==> config.mk <==
export PLATFORM = ihp-sg13g2
export DESIGN_NAME = mem_lsu_ctrl
export DESIGN_NICKNAME = d
export VERILOG_FILES = /design/src/rtl/mem_lsu_ctrl.sv
export SDC_FILE = /design/constraint.sdc
export NUM_CORES = 1
export LEC_CHECK = 0
export BUFFER_PORTS_ARGS = -buffer_cell sg13g2_buf_2
export CAP_MARGIN = 25
export CORE_MARGIN = 35
export CORE_UTILIZATION = 49
export CTS_BUF_LIST = sg13g2_buf_4 sg13g2_buf_8
export CTS_CLUSTER_SIZE = 8
export DETAILED_ROUTE_END_ITERATION = 10
export GPL_TIMING_DRIVEN = 0
export MAX_ROUTING_LAYER = Metal4
export PLACE_DENSITY = 0.81
export SYNTH_ARGS = -nofsm -noshare
export SYNTH_HDL_FRONTEND = slang
export SYNTH_SLANG_ARGS = --single-unit
==> constraint.sdc <==
create_clock -name i_clk -period 2.7 [get_ports i_clk]
set_clock_uncertainty 0.15 [all_clocks]
set_input_delay 0.27 -clock i_clk [delete_from_list [all_inputs] [get_ports i_clk]]
set_output_delay 0.27 -clock i_clk [all_outputs]
set_load 0.1 [all_outputs]
==> src/rtl/mem_lsu_ctrl.sv <==
// mem_lsu_ctrl: MEM-stage load/store controller.
// Drives the EX/MEM memory op onto a req/gnt/rvalid data bus. It also formats
// load data, raises misaligned and access-fault traps, and requests an EX/MEM
// stall until the access has completed.
// Ports:
//   i_clk, i_rst                      clock, async active-high reset
//   i_valid, i_ls_op, i_addr, i_wdata EX/MEM memory operation
//   i_stall, i_flush                  pipeline stall (others) / kill MEM op
//   o_dmem_* / i_dmem_*               data-bus initiator interface
//   o_stall_req, o_done               hold EX/MEM / op completed
//   o_load_data                       extended load result
//   o_t_*, o_fault_addr               trap flags and mtval

package cotm32_pkg;
  typedef enum logic [3:0] {
    LSU_NONE = 4'd0,
    LSU_LB,
    LSU_LH,
    LSU_LW,
    LSU_LBU,
    LSU_LHU,
    LSU_SB,
    LSU_SH,
    LSU_SW
  } lsu_ls_op_t;
endpackage

// state | meaning
// IDLE  | no access in flight; issues aligned ops, traps misaligned ones
// REQ   | request raised, waiting for gnt
// WAIT  | granted, waiting for rvalid or timeout
// HOLD  | result registered, presented until the pipeline advances
// DRAIN | flushed op in flight; response is swallowed
module mem_lsu_ctrl
  import cotm32_pkg::*;
#(
  parameter int unsigned TIMEOUT_CYCLES = 16
) (
  input  logic        i_clk,
  input  logic        i_rst,
  input  logic        i_valid,
  input  lsu_ls_op_t  i_ls_op,
  input  logic [31:0] i_addr,
  input  logic [31:0] i_wdata,
  input  logic        i_stall,
  input  logic        i_flush,
  output logic        o_dmem_req,
  output logic        o_dmem_we,
  output logic [31:0] o_dmem_addr,
  output logic [3:0]  o_dmem_be,
  output logic [31:0] o_dmem_wdata,
  input  logic        i_dmem_gnt,
  input  logic        i_dmem_rvalid,
  input  logic [31:0] i_dmem_rdata,
  input  logic        i_dmem_err,
  output logic        o_stall_req,
  output logic        o_done,
  output logic [31:0] o_load_data,
  output logic        o_t_load_addr_misaligned,
  output logic        o_t_store_addr_misaligned,
  output logic        o_t_load_access_fault,
  output logic        o_t_store_access_fault,
  output logic [31:0] o_fault_addr
);

  typedef enum logic [2:0] {S_IDLE, S_REQ, S_WAIT, S_HOLD, S_DRAIN} state_t;

  // Counter value on the last allowed WAIT/DRAIN cycle.
  localparam logic [7:0] TO_LAST = 8'(TIMEOUT_CYCLES - 1);

  state_t      state_q, state_d;
  logic [7:0]  cnt_q, cnt_d;
  logic [31:0] load_q, load_d;
  logic [31:0] faddr_q, faddr_d;
  logic        lflt_q, lflt_d;
  logic        sflt_q, sflt_d;

  logic        is_load, is_store, is_half, is_word;
  logic        memop, misal, aligned_op;
  logic        timeout, resp, fault;
  logic [7:0]  rbyte;
  logic [15:0] rhalf;
  logic [31:0] fmt_load;

  always_comb begin
    is_load  = i_ls_op inside {LSU_LB, LSU_LH, LSU_LW, LSU_LBU, LSU_LHU};
    is_store = i_ls_op inside {LSU_SB, LSU_SH, LSU_SW};
    is_half  = i_ls_op inside {LSU_LH, LSU_LHU, LSU_SH};
    is_word  = i_ls_op inside {LSU_LW, LSU_SW};
  end

  assign memop      = i_valid & (is_load | is_store);
  assign misal      = (is_half & i_addr[0]) | (is_word & (|i_addr[1:0]));
  assign aligned_op = memop & ~misal;
  assign timeout    = (cnt_q == TO_LAST);
  assign resp       = i_dmem_rvalid | timeout;
  // A real response wins over a coincident timeout.
  assign fault      = i_dmem_rvalid ? i_dmem_err : 1'b1;

  assign o_dmem_we   = is_store;
  assign o_dmem_addr = {i_addr[31:2], 2'b00};

  always_comb begin
    o_dmem_be    = 4'b0000;
    o_dmem_wdata = 32'h0;
    case (i_ls_op)
      LSU_LB, LSU_LBU, LSU_SB: begin
        o_dmem_be    = 4'b0001 << i_addr[1:0];
        o_dmem_wdata = {4{i_wdata[7:0]}};
      end
      LSU_LH, LSU_LHU, LSU_SH: begin
        o_dmem_be    = 4'b0011 << i_addr[1:0];
        o_dmem_wdata = {2{i_wdata[15:0]}};
      end
      LSU_LW, LSU_SW: begin
        o_dmem_be    = 4'b1111;
        o_dmem_wdata = i_wdata;
      end
      default: ;
    endcase
  end

  always_comb begin
    case (i_addr[1:0])
      2'd0:    rbyte = i_dmem_rdata[7:0];
      2'd1:    rbyte = i_dmem_rdata[15:8];
      2'd2:    rbyte = i_dmem_rdata[23:16];
      default: rbyte = i_dmem_rdata[31:24];
    endcase
    rhalf = i_addr[1] ? i_dmem_rdata[31:16] : i_dmem_rdata[15:0];
    case (i_ls_op)
      LSU_LB:  fmt_load = {{24{rbyte[7]}}, rbyte};
      LSU_LBU: fmt_load = {24'h0, rbyte};
      LSU_LH:  fmt_load = {{16{rhalf[15]}}, rhalf};
      LSU_LHU: fmt_load = {16'h0, rhalf};
      LSU_LW:  fmt_load = i_dmem_rdata;
      default: fmt_load = 32'h0;
    endcase
  end

  always_comb begin
    state_d                   = state_q;
    cnt_d                     = cnt_q;
    load_d                    = load_q;
    faddr_d                   = faddr_q;
    lflt_d                    = lflt_q;
    sflt_d                    = sflt_q;
    o_dmem_req                = 1'b0;
    o_done                    = 1'b0;
    o_load_data               = 32'h0;
    o_t_load_addr_misaligned  = 1'b0;
    o_t_store_addr_misaligned = 1'b0;
    o_t_load_access_fault     = 1'b0;
    o_t_store_access_fault    = 1'b0;
    o_fault_addr              = 32'h0;
    case (state_q)
      S_IDLE: begin
        if (memop && misal) begin
          o_done                    = 1'b1;
          o_t_load_addr_misaligned  = is_load;
          o_t_store_addr_misaligned = is_store;
          o_fault_addr              = i_addr;
        end else if (aligned_op && !i_flush) begin
          o_dmem_req = 1'b1;
          cnt_d      = 8'd0;
          state_d    = i_dmem_gnt ? S_WAIT : S_REQ;
        end
      end
      S_REQ: begin
        o_dmem_req = 1'b1;
        if (i_dmem_gnt) begin
          // Accepted while being killed: the access is in flight, so drain it.
          cnt_d   = 8'd0;
          state_d = i_flush ? S_DRAIN : S_WAIT;
        end else if (i_flush) begin
          state_d = S_IDLE;
        end
      end
      S_WAIT: begin
        cnt_d = cnt_q + 8'd1;
        if (i_flush) begin
          if (resp) begin
            state_d = S_IDLE;
          end else begin
            cnt_d   = 8'd0;
            state_d = S_DRAIN;
          end
        end else if (resp) begin
          o_done                 = 1'b1;
          o_load_data            = fault ? 32'h0 : fmt_load;
          o_t_load_access_fault  = is_load & fault;
          o_t_store_access_fault = is_store & fault;
          o_fault_addr           = fault ? i_addr : 32'h0;
          if (i_stall) begin
            state_d = S_HOLD;
            load_d  = o_load_data;
            lflt_d  = o_t_load_access_fault;
            sflt_d  = o_t_store_access_fault;
            faddr_d = o_fault_addr;
          end else begin
            state_d = S_IDLE;
          end
        end
      end
      S_HOLD: begin
        o_done                 = 1'b1;
        o_load_data            = load_q;
        o_t_load_access_fault  = lflt_q;
        o_t_store_access_fault = sflt_q;
        o_fault_addr           = faddr_q;
        if (i_flush || !i_stall) state_d = S_IDLE;
      end
      S_DRAIN: begin
        cnt_d = cnt_q + 8'd1;
        if (resp) state_d = S_IDLE;
      end
      default: state_d = S_IDLE;
    endcase
  end

  assign o_stall_req = (aligned_op & ~o_done & ~i_flush) | ((state_q == S_DRAIN) & memop);

  always_ff @(posedge i_clk or posedge i_rst) begin
    if (i_rst) begin
      state_q <= S_IDLE;
      cnt_q   <= 8'd0;
      load_q  <= 32'h0;
      faddr_q <= 32'h0;
      lflt_q  <= 1'b0;
      sflt_q  <= 1'b0;
    end else begin
      state_q <= state_d;
      cnt_q   <= cnt_d;
      load_q  <= load_d;
      faddr_q <= faddr_d;
      lflt_q  <= lflt_d;
      sflt_q  <= sflt_d;
    end
  end

endmodule

; ---- Word level (Yosys, flattened, before mapping)
; Index checks and enable logic that the tools add are counted.
[totals]
regBits = 77
input_bits = 108
output_inout_bits = 140
elab_cells = 117
[op_classes]
n_addsub = 1
eq_ne = 22
n_shift = 2
n_mux = 51
bitwise = 16
n_reduce_logical = 19
[ops]
columns = operator, n
row1 = $mux 32, 7
row2 = $pmux 32 s3, 2
row3 = $pmux 32 s5, 1
row4 = $pmux 32 s2, 1
row5 = $mux 8, 5
row6 = $pmux 8 s4, 1
row7 = $mux 3, 10
row8 = $pmux 8 s3, 1
row9 = $eq 4x3->1 const B, 4
row10 = $mux 16, 1
row11 = $pmux 3 s5, 1
row12 = $mux 1, 14
row13 = $pmux 4 s3, 1
row14 = $ne 2x2->1 const B, 5
row15 = $and 1x1->1, 9
row16 = $add 8x1->8 const B, 1
row17 = $eq 4x2->1 const B, 2
row18 = $eq 8x4->1 const B, 1
row19 = $reduce_and 4->1, 2
row20 = $eq 3x2->1 const B, 2
row21 = $ne 3x3->1 const B, 2
row22 = $pmux 1 s2, 3
row23 = $reduce_and 6->1, 1
row24 = $reduce_bool 3->1, 2
row25 = other kinds (22), 32

; ---- Depth between registers and ports, before layout
; Gate-level depths: netlist of run 1.
[logic_depth]
depth_word = 11
depth_mapped = 12
mapped_depth_nobuf = 6

; ---- Worst setup path before layout of run 1
; Ideal clock, no wire load.
[synth_timing]
path_type = in2out
start = input i_addr[1]
end = output o_load_data[0]
arrival_ps = 1866
slack_ps = 414
path_stages = 7
cell_sequence = buf_2 > inv_1 > nor2_1 > and3_1 > buf_1 > a221oi_1 > o21ai_1
[synth_via]
elab_chain_cells = 7
[synth_lines]
columns = item, line_no
row1 = "start, declared", 43  ; input logic [31:0] i_addr,
row2 = $eq 2x2->1 (tied with other cells), 124  ; case (i_addr[1:0])
row3 = $pmux 8 s3, 124
row4 = $pmux 32 s5 *, 131  ; case (i_ls_op)
row5 = $mux 32 *, 190  ; o_load_data = fault ? 32'h0 : fmt_load;
row6 = $mux 32 *, 188  ; end else if (resp) begin
row7 = $mux 32 *, 181  ; if (i_flush) begin
row8 = $pmux 32 s2 *, 156  ; case (state_q)
row9 = "end, declared", 58  ; output logic [31:0] o_load_data,
; Mark *: on every way between the ends. The rest lies on a longest branch, timed or not.

; ---- Final worst setup path of run 1
[layout_timing]
start = register state_q[2]
end = output o_load_data[26]
[layout_via]
elab_chain_cells = 2
[layout_lines]
columns = item, line_no
row1 = "start, declared", 71  ; state_t state_q, state_d;
row2 = "start signal, assigned", 232  ; state_q <= state_d;
row3 = $eq 3x2->1, 156
row4 = $pmux 32 s2 *, 156
; Marks and branches as above.

==> results by group, run 1 <==
Place
  – Port buffer count: 241
  – Post-DP Area: 0.01289 mm^2
  – DP Wirelength: 30.81 mm
  – Dpl ws: 186.1 ps
  – GPL Wtd Cong: 0.7878

Detailed routing
  – DRC violations left: 0
  – Top layer in use: Metal4
  – Wire per inst: 32.43 um
  – ANT nets after route: 0
  – Total number of vias: 6875
  – 1st-iter DRT viols: 504
  – Vias per cell: 6.133
  – First-pass DRT Iterations: 4
  – Metal4 WL post-DR: 1.816 mm
  – WL Metal2: 17.46 mm
  – WL final: 36.36 mm
  – WL Metal3: 17.08 mm

Synth
  – Compound-Gate Fraction of Synth Area: 26.95%
  – Synth top cells by count: 106 x o21ai_1, 86 x inv_1, 85 x buf_1
  – Yosys warns: 1
  – Synth Register Bits: 77
  – Post-synth top area share: 36.99%
  – Simple-Gate Fraction of Synth Area: 21.37%
  – Seq/Total Area, Yosys: 36.99%
  – Syn_area_per_cell: 12.93 um^2
  – Top-count cell post-synth: o21ai_1
  – Largest cells by area after synthesis: dfrbpq_1 37%, o21ai_1 9.4%, a22oi_1 6.7%, buf_1 6.1%, nand3_1 4.9%
  – Cell variety after synth: 34
  – Xor/xnor share of the synthesized area: 0.5694%
  – Mux share of post-synthesis cell area: 1.263%
  – Cell Area, Synth: 0.01020 mm^2
  – Synth Instances: 789
  – Synth Flop Type: dfrbpq_1
  – Main combinational cell family by area after synthesis: compound AO/OA/AOI/OAI gates
  – Leading area contributor after synthesis: dfrbpq_1

Clock network
  – Reg clk slew, reported paths: 30 ps
  – Clock Path Buffers: 2
  – # H-tree levels: 4
  – Hold Buf Count CTS: 0
  – Clock buffer count from CTS: 17
  – CTS tree: done
  – Root buf cell: buf_8
  – Clock Latency Late Sink: 230 ps
  – Clock sink count: 77

Finish
  – Cell area after layout: 0.01338 mm^2
  – Area Growth Syn to Fin: 31.17%
  – Antenna cells: 0
  – Layout filler cell count: 1064
  – Share of post-route cells with drive strength above 1: 26.23%
  – Nets: 1228

Timing
  – Fin crit share: 94.34%
  – Final setup viols: 0
  – Max-fanout violation count: 1
  – Fmax: 392.6 MHz
  – Slew Viols, Final: 0
  – Final hold vios: 0
  – TNS Setup: 0 ps
  – Worst-margin pin slew: 671.4 ps
  – Slew margin rel.: 73.22%
  – Final Critical Period: 2547 ps
  – Hold Slack: 67.64 ps
  – Setup ws final: 152.7 ps

Power
  – Leakage power total: 507.3 nW
  – Power per cell area: 319.3 mW/mm^2
  – Maximum VDD drop: 5.454 mV

Outcome
  – Status: complete, but fails checks
  – Failing checks: max-fanout violations

Die
  – Die Ht: 214.3 um
  – # IOs: 248
  – Well Taps: 0
  – Core area: 0.02014 mm^2
  – Initial Util: 50.64%
  – Die X: 214.3 um
  – Number of cell rows: 37
  – Die area: 0.04591 mm^2

Setup path
  – Crit Path Max Fanout: 8
  – CP dominant cell by count: buf_1
  – Max incr delay on CP: 170 ps
  – CP bufs+invs: 9
  – Worst path arrival time: 2130 ps
  – Req. time, crit path: 2280 ps
  – Crit. End Element: primary output
  – CP top delay family: buffers and inverters
  – Crit Path Class: register to primary output
  – Worst path slowest cell: dfrbpq_1
  – Crit start category: register
  – Cell Chain, Critical Path: buf_2 -> buf_1 -> nor2_1 -> nand3_1 -> buf_1 -> buf_2 -> nor2_1 -> buf_1 -> nand3_1 -> buf_1 -> buf_1 -> buf_1 -> nand2_1 -> buf_4

Job
  – Max Cap Viol: 0

Global routing
  – Largest net degree at the start of global routing: 17
  – Grt ovf: 0
  – Initial antenna violation count: 0
  – First-pass GRT wire length: 50.96 mm
  – Vias in the first global route: 6742
  – GRT Total Usage: 13.93%

Min path
  – Worst hold path class: primary input to register
power by group:
group          switching [mW]  internal [mW]  total, mW
Clock                   0.324          0.461      0.785
Combinational            1.00          0.409       1.41
Sequential             0.0951           1.98       2.08
per-layer routing:
layer	up-vias	global-route usage (%)
Metal3	278	16.88
Metal1	3384	-
Metal2	3213	23.72
Metal4	0	0.4092
Metal5	-	-
through the flow:
stage / power [mW] / utilization, % / std cells
after global placement: 3.415 / 61.53 / 1031
after floorplan: 3.084 / - / 790
after global routing: 4.422 / 66.42 / 1121
final: 4.271 / 66.42 / 1121
after detailed placement: 3.482 / 63.98 / 1099
after CTS: 4.261 / 66.05 / 1119
placed cells by master (no fill, tap or decap), drive strengths merged, types with 36 or more instances in the layout:
cell / netlist / layout
a21o: 36 / 36
a21oi: 54 / 54
a22oi: 63 / 63
and2: 51 / 51
buf: 103 / 431
dfrbpq: 77 / 77
inv: 86 / 89
nand2: 56 / 56
nand3: 55 / 55
o21ai: 106 / 106
layout make-up:
cell class | count | area [um^2] | share of cell area [%]
Multi-Input combinational cell | 522 | 5117 | 38.25
Buffer | 103 | 834.6 | 6.239
Inverter | 86 | 468.1 | 3.499
Clock inverter | 3 | 16.33 | 0.1221
Clock buffer | 17 | 401.0 | 2.997
Sequential cell | 77 | 3772 | 28.20
Tie cell | 2 | 14.52 | 0.1085
Timing Repair Buffer | 311 | 2754 | 20.59
path summary, 6_finish.rpt:
path	from	endpoint	depth (start not counted)	slack, ps
max in group asynchronous	i_rst	faddr_q[25]$_DFFE_PP0P_	6	1230
worst max register to register	state_q[2]$_DFFE_PP0P_	load_q[22]$_DFFE_PP0P_	14	490
worst min-delay path	i_addr[23]	faddr_q[23]$_DFFE_PP0P_	3	70
worst max-delay path	state_q[2]$_DFFE_PP0P_	o_load_data[26]	14	150
min in group asynchronous	i_rst	state_q[2]$_DFFE_PP0P_	3	310
worst min register to register	load_q[3]$_DFFE_PP0P_	load_q[3]$_DFFE_PP0P_	2	140
cell families (layout without fill, tap and decap cells):
kind of cell,after synthesis,after routing
flops,77,77
compound gates,266,266
mux,6,6
buf+inv,189,520
simple gates,246,246
xor+xnor,4,4
other cells,1,2
worst reg2reg max path, stage by stage, from the launching register on:
cell and delay, ps:
dfrbpq_1 170, buf_2 70, buf_1 130, nand2b_1 150
nor3_2 170, nand3_1 120, buf_4 120, nor2_2 80
buf_8 80, buf_1 160, nand3_1 120, buf_2 140
buf_4 100, buf_1 170, o21ai_1 140
sequential cells by signal, indices dropped and copies added, names as in the netlist:
name	count
state_q	3
lflt_q	1
load_q	32
sflt_q	1
cnt_q	8
faddr_q	32
timing repair:
item	in CTS	in global routing
gates resized for setup	0	13
setup buffers	0	2
hold endpoints to repair	0	0
setup endpoints to repair	4	26
pin swaps	1	1
No activity file was read; power rests on OpenSTA's default activity.
==> inputs of run 2 (changes only) <==
--- a/config.mk
+++ b/config.mk
@@ -9,7 +9,7 @@
 export CAP_MARGIN = 25
 export CORE_MARGIN = 35
 export CORE_UTILIZATION = 49
-export CTS_BUF_LIST = sg13g2_buf_4 sg13g2_buf_8
+export CTS_BUF_LIST = sg13g2_buf_2
 export CTS_CLUSTER_SIZE = 8
 export DETAILED_ROUTE_END_ITERATION = 10
 export GPL_TIMING_DRIVEN = 0
==> run 2 against run 1 <==
  * Clock power decreased by 49%
  * Fmax decreased by 0.18%
  * Highest routed layer unchanged
  * Wire length increased by 6.4%
  * Largest power group unchanged
  * Critical path depth decreased by 2
  * Global-route usage increased by 0.55 points
  * Combinational power increased by 6%
  * Sequential power about the same
  * Critical path type unchanged
  * The flow still finishes with violations (max-fanout violations)
==> results by group, run 2 (same netlist as run 1, synthesis figures left out) <==
Die
  – Well Taps: 0
  – # IOs: 248
  – Die X: 214.3 um
  – Core area: 0.02014 mm^2
  – Die Ht: 214.3 um
  – Initial Util: 50.64%
  – Die area: 0.04591 mm^2
  – Number of cell rows: 37

Job
  – Max Cap Viol: 0

Timing
  – Fin crit share: 94.52%
  – Max-fanout violation count: 1
  – Slew margin rel.: 72.80%
  – Final Critical Period: 2552 ps
  – Worst-margin pin slew: 682.1 ps
  – Fmax: 391.9 MHz
  – Final setup viols: 0
  – Slew Viols, Final: 0
  – Final hold vios: 0

Setup path
  – Crit Path Class: register to primary output
  – Req. time, crit path: 2280 ps
  – Worst Reg-to-Reg Cells: 13
  – Crit start category: register
  – Worst path slowest cell: dfrbpq_1
  – R2R Path Start: cnt_q[1]$_DFFE_PP0P_
  – Crit Path Max Fanout: 8
  – Crit. End Element: primary output
  – Max incr delay on CP: 200 ps
  – CP top delay family: buffers and inverters
  – CP bufs+invs: 6
  – Reg-to-reg endpoint: load_q[22]$_DFFE_PP0P_
  – R2r setup slk: 500 ps
  – CP Launch Point: state_q[1]$_DFFE_PP0P_
  – CP dominant cell by count: buf_1
  – Cell Chain, Critical Path: buf_1 -> buf_1 -> or2_1 -> nor2_1 -> nand3_1 -> or2_1 -> buf_1 -> nand2_1 -> buf_2 -> buf_2 -> a21o_1 -> buf_4
  – Worst path arrival time: 2130 ps

Clock network
  – Root buf cell: buf_2
  – Clock Latency Late Sink: 330 ps
  – # H-tree levels: 4
  – CTS tree: done
  – Clock sink count: 77
  – Clock Path Buffers: 2
  – Clock buffer count from CTS: 17
  – Reg clk slew, reported paths: 70 ps

Detailed routing
  – 1st-iter DRT viols: 605
  – Wire per inst: 33.28 um
  – Total number of vias: 7328
  – Vias per cell: 6.301
  – First-pass DRT Iterations: 4
  – DRC violations left: 0
  – ANT nets after route: 0
  – WL final: 38.70 mm

Min path
  – WHS Endpoint: load_q[29]$_DFFE_PP0P_
  – Hold path depth: 3
  – Worst hold path class: primary input to register
  – Hold_sp: i_dmem_rdata[29]

Finish
  – Antenna cells: 0
  – Most common cell after layout, fill and taps aside: buf_2
  – Nets: 1270
  – Final core occ: 70.01%
  – Biggest registers after layout: faddr_q (32), load_q (32), cnt_q (8)
  – Post-route insts no fill: 1163
  – Area Growth Syn to Fin: 38.25%
  – Share of post-route cells with drive strength above 1: 26.14%
  – Leading cell types in the layout, fill and taps excluded: 233 x buf_2, 142 x buf_1, 106 x o21ai_1, 89 x inv_1, 77 x dfrbpq_1

Outcome
  – Failing checks: max-fanout violations
  – Status: complete, but fails checks

Power
  – Power per cell area: 280.4 mW/mm^2
  – Clock power share: 10.1%
  – Switching Share: 35.27%
  – Power share of the combinational group: 37.8%
  – Sw Pwr: 1.395 mW
  – Register share of total power: 52.2%
  – Leakage power total: 485.7 nW
  – P_int: 2.559 mW
  – Maximum VDD drop: 4.696 mV

Place
  – GPL Wtd Cong: 0.7878
  – DP Wirelength: 30.81 mm
  – Dpl cells: 1099
  – Port buffer count: 241

Global routing
  – Largest net degree at the start of global routing: 17
  – Initial antenna violation count: 0
  – GRT Total Usage: 14.48%
  – Grt ovf: 0
  – First-pass GRT wire length: 53.29 mm
  – Vias in the first global route: 7001
[run 2: cell types whose count changed in the layout (fill, tap and decap cells not counted), sizes merged]
cell         delta
dlygate4sd3    +43
buf             -1
[run 2: worst max path at each step]
stage                                  endpoint  depth (start not counted)
after floorplan                  o_load_data[0]                          7
after global placement    load_q[0]$_DFFE_PP0P_                          2
after detailed placement        o_fault_addr[1]                         12
after CTS                       o_load_data[30]                         14
after global routing           o_fault_addr[28]                         12
final                          o_fault_addr[28]                         12
[run 2: what timing repair did]
item                                    in CTS  in global routing
hold buffers                                36                  7
endpoints found under the setup margin      18                 56
setup buffers                                1                  0
resized for setup                           14                 53
hold endpoints to repair                    36                  7
pin swaps                                    1                  1
[run 2: area by class of cell]
| class | instances | area, um^2 |
|---|---|---|
| Timing Repair Buffer | 353 | 3716 |
| Tie cell | 2 | 14.52 |
| Sequential cell | 77 | 3772 |
| Inverter | 86 | 468.1 |
| Clock inverter | 3 | 16.33 |
| Buffer | 103 | 838.3 |
| Clock buffer | 17 | 154.2 |
| Fill cell | 978 | 6040 |
| Multi-Input combinational cell | 522 | 5120 |
[run 2: power groups by stage]
stage | registers, mW | logic (mW) | clock network [mW]
final | 2.06 | 1.49 | 0.398
after global routing | 2.08 | 1.58 | 0.436
after CTS | 2.06 | 1.43 | 0.397
after detailed placement | 2.09 | 1.39 | 0
after global placement | 2.09 | 1.33 | 0
after floorplan | 2.07 | 1.02 | 0
[run 2: tightest hold or removal path, cell delays in order]
cell	delay [ps]
buf_2	70
a21oi_1	80
o21ai_1	70
[run 2: metrics by stage]
stage                     TNS (ps)  setup slack, ps  cell area, um^2  power (mW)  hold slack (ps)
after global routing        -5.676           -5.676            14100       4.093            1.014
after floorplan                  0            414.1            10210       3.084            112.6
after detailed placement         0            186.1            12890       3.482            129.8
after global placement           0            98.77            12390       3.415            122.5
after CTS                        0            8.005            13720       3.887          0.04780
final                            0            148.0            14100       3.954            45.80
[run 2: metal layers]
metal / GRT usage (%) / wire [um]
Metal2: 25.13 / 18290
Metal3: 16.99 / 17600
Metal4: 0.6662 / 2811
Metal5: - / 0
==> inputs of run 3 (changes only) <==
--- a/config.mk
+++ b/config.mk
@@ -7,7 +7,7 @@
 export LEC_CHECK = 0
 export BUFFER_PORTS_ARGS = -buffer_cell sg13g2_buf_2
 export CAP_MARGIN = 25
-export CORE_MARGIN = 35
+export CORE_MARGIN = 20
 export CORE_UTILIZATION = 49
 export CTS_BUF_LIST = sg13g2_buf_2
 export CTS_CLUSTER_SIZE = 8
==> run 3 against run 2 <==
  * The flow still finishes with violations (max-fanout violations)
  * Non-clock buffer count is 4 lower
  * Sequential share of layout area is 0.15 points higher
  * Critical path depth is 1 higher
  * Global-route usage is 3.2 points higher
  * Combinational power hardly changed
  * Count of clock-buffer cells in the layout stayed put
  * Critical endpoint is now o_dmem_wdata[24]
  * Sequential power hardly changed
  * Flip-flop and latch count stayed put
  * Largest power group unchanged
  * Core utilization is 0.38 points lower
  * Critical path type is now primary input to primary output
  * Via count is 1.3% lower
==> results by group, run 3 (same netlist as run 1, synthesis figures left out) <==
Outcome
  – Status: complete, but fails checks
  – Failing checks: max-fanout violations

Power
  – Leakage power total: 478.1 nW
  – Maximum VDD drop: 5.261 mV
  – Power per cell area: 279.2 mW/mm^2

Place
  – GPL Wtd Cong: 0.7220
  – DP Wirelength: 26.83 mm
  – Port buffer count: 241

Detailed routing
  – 1st-iter DRT viols: 642
  – Total number of vias: 7230
  – First-pass DRT Iterations: 5
  – ANT nets after route: 0
  – DRC violations left: 0
  – Wire per inst: 29.45 um
  – WL final: 34.14 mm
  – Vias per cell: 6.238

Global routing
  – Largest net degree at the start of global routing: 17
  – Grt ovf: 0
  – GRT Total Usage: 17.65%
  – Initial antenna violation count: 0
  – First-pass GRT wire length: 48.48 mm
  – Vias in the first global route: 6843

Die
  – Die X: 184.3 um
  – Well Taps: 0
  – # IOs: 248
  – Initial Util: 50.64%
  – Core area: 0.02014 mm^2
  – Die area: 0.03396 mm^2
  – Number of cell rows: 37
  – Die Ht: 184.3 um

Setup path
  – Req. time, crit path: 2280 ps
  – Crit start category: primary input
  – Crit. End Element: primary output
  – Crit Path Class: primary input to primary output
  – Worst path arrival time: 2180 ps
  – R2r setup slk: 460 ps
  – Crit Path Max Fanout: 8

Timing
  – Worst-margin pin slew: 407.4 ps
  – Hold Slack: 28.51 ps
  – Final hold vios: 0
  – Fin crit share: 96.44%
  – TNS Setup: 0 ps
  – Slew Viols, Final: 0
  – Final setup viols: 0
  – Max-fanout violation count: 1
  – Slew margin rel.: 83.75%
  – Fmax: 384.0 MHz
  – Final Critical Period: 2604 ps

Finish
  – Share of post-route cells with drive strength above 1: 26.32%
  – Most common cell after layout, fill and taps aside: buf_2
  – Nets: 1266
  – Leading cell types in the layout, fill and taps excluded: 246 x buf_2, 141 x buf_1, 106 x o21ai_1, 89 x inv_1, 77 x dfrbpq_1
  – Antenna cells: 0
  – Area Growth Syn to Fin: 37.50%
  – Layout filler cell count: 1028
  – Biggest registers after layout: faddr_q (32), load_q (32), cnt_q (8)

Clock network
  – Reg clk slew, reported paths: 70 ps
  – Clock Path Buffers: 2
  – CTS tree: done
  – Clock buffer count from CTS: 17
  – Clock Latency Late Sink: 330 ps
  – Root buf cell: buf_2
  – # H-tree levels: 4
  – Clock sink count: 77

Min path
  – Worst hold path class: primary input to register

Job
  – Max Cap Viol: 0
## run 3: area by class of cell
class	count	area (um^2)	area share (%)
buffer	102	838.3	5.977
clock buffer	17	154.2	1.100
clock inverter	3	16.33	0.1164
inverter	86	468.1	3.338
multi-input combinational	522	5127	36.56
sequential	77	3772	26.90
tie	2	14.52	0.1035
timing repair buffer	350	3632	25.90
## run 3: path summary, 6_finish.rpt
path	startpoint	end	depth (start not counted)
setup / recovery	i_ls_op[0]	o_dmem_wdata[24]	13
hold / removal	i_dmem_rdata[21]	load_q[21]$_DFFE_PP0P_	3
setup reg to reg	cnt_q[0]$_DFFE_PP0P_	load_q[22]$_DFFE_PP0P_	14
hold reg to reg	lflt_q$_DFFE_PP0P_	lflt_q$_DFFE_PP0P_	2
max in group asynchronous	i_rst	load_q[18]$_DFFE_PP0P_	6
min in group asynchronous	i_rst	faddr_q[13]$_DFFE_PP0P_	3
## run 3: timing repair
| action | CTS | global route |
|---|---|---|
| gates resized for setup | 22 | 39 |
| hold endpoints to repair | 31 | 8 |
| hold buffers | 31 | 8 |
| pin swaps | 0 | 2 |
| setup buffers | 0 | 2 |
| setup endpoints to repair | 18 | 52 |
## run 3: layer usage
metal | routed length (um) | track usage (%) | share of wire [%]
Metal5 | 0 | - | 0
Metal4 | 2706 | 0.2271 | 7.9
Metal3 | 14730 | 19.50 | 43
Metal2 | 16700 | 32.68 | 49
## run 3: worst max-delay path: stages
cell	delay, ps
buf_2	90
buf_2	100
buf_1	160
nand2_1	210
mux2_1	170
nor2_1	120
buf_1	130
buf_1	180
inv_1	70
buf_1	100
buf_1	170
o21ai_1	150
buf_2	250
## run 3: power breakdown
| group | switching [mW] | total (mW) | internal, mW |
|---|---|---|---|
| combinational | 1.00 | 1.47 | 0.463 |
| clock | 0.261 | 0.387 | 0.126 |
| sequential | 0.0968 | 2.06 | 1.96 |
## run 3: through the flow
stage | cells | power (mW) | setup slack, ps | util, % | cell area [um^2]
after floorplan | 790 | 3.084 | 414.1 | - | 10210
after global routing | 1159 | 4.059 | -7.689 | 69.63 | 14020
after global placement | 1031 | 3.399 | 110.7 | 61.53 | 12390
final | 1159 | 3.915 | 96.06 | 69.63 | 14020
after detailed placement | 1099 | 3.461 | 159.5 | 63.98 | 12890
after CTS | 1150 | 3.860 | 8.106 | 68.01 | 13700
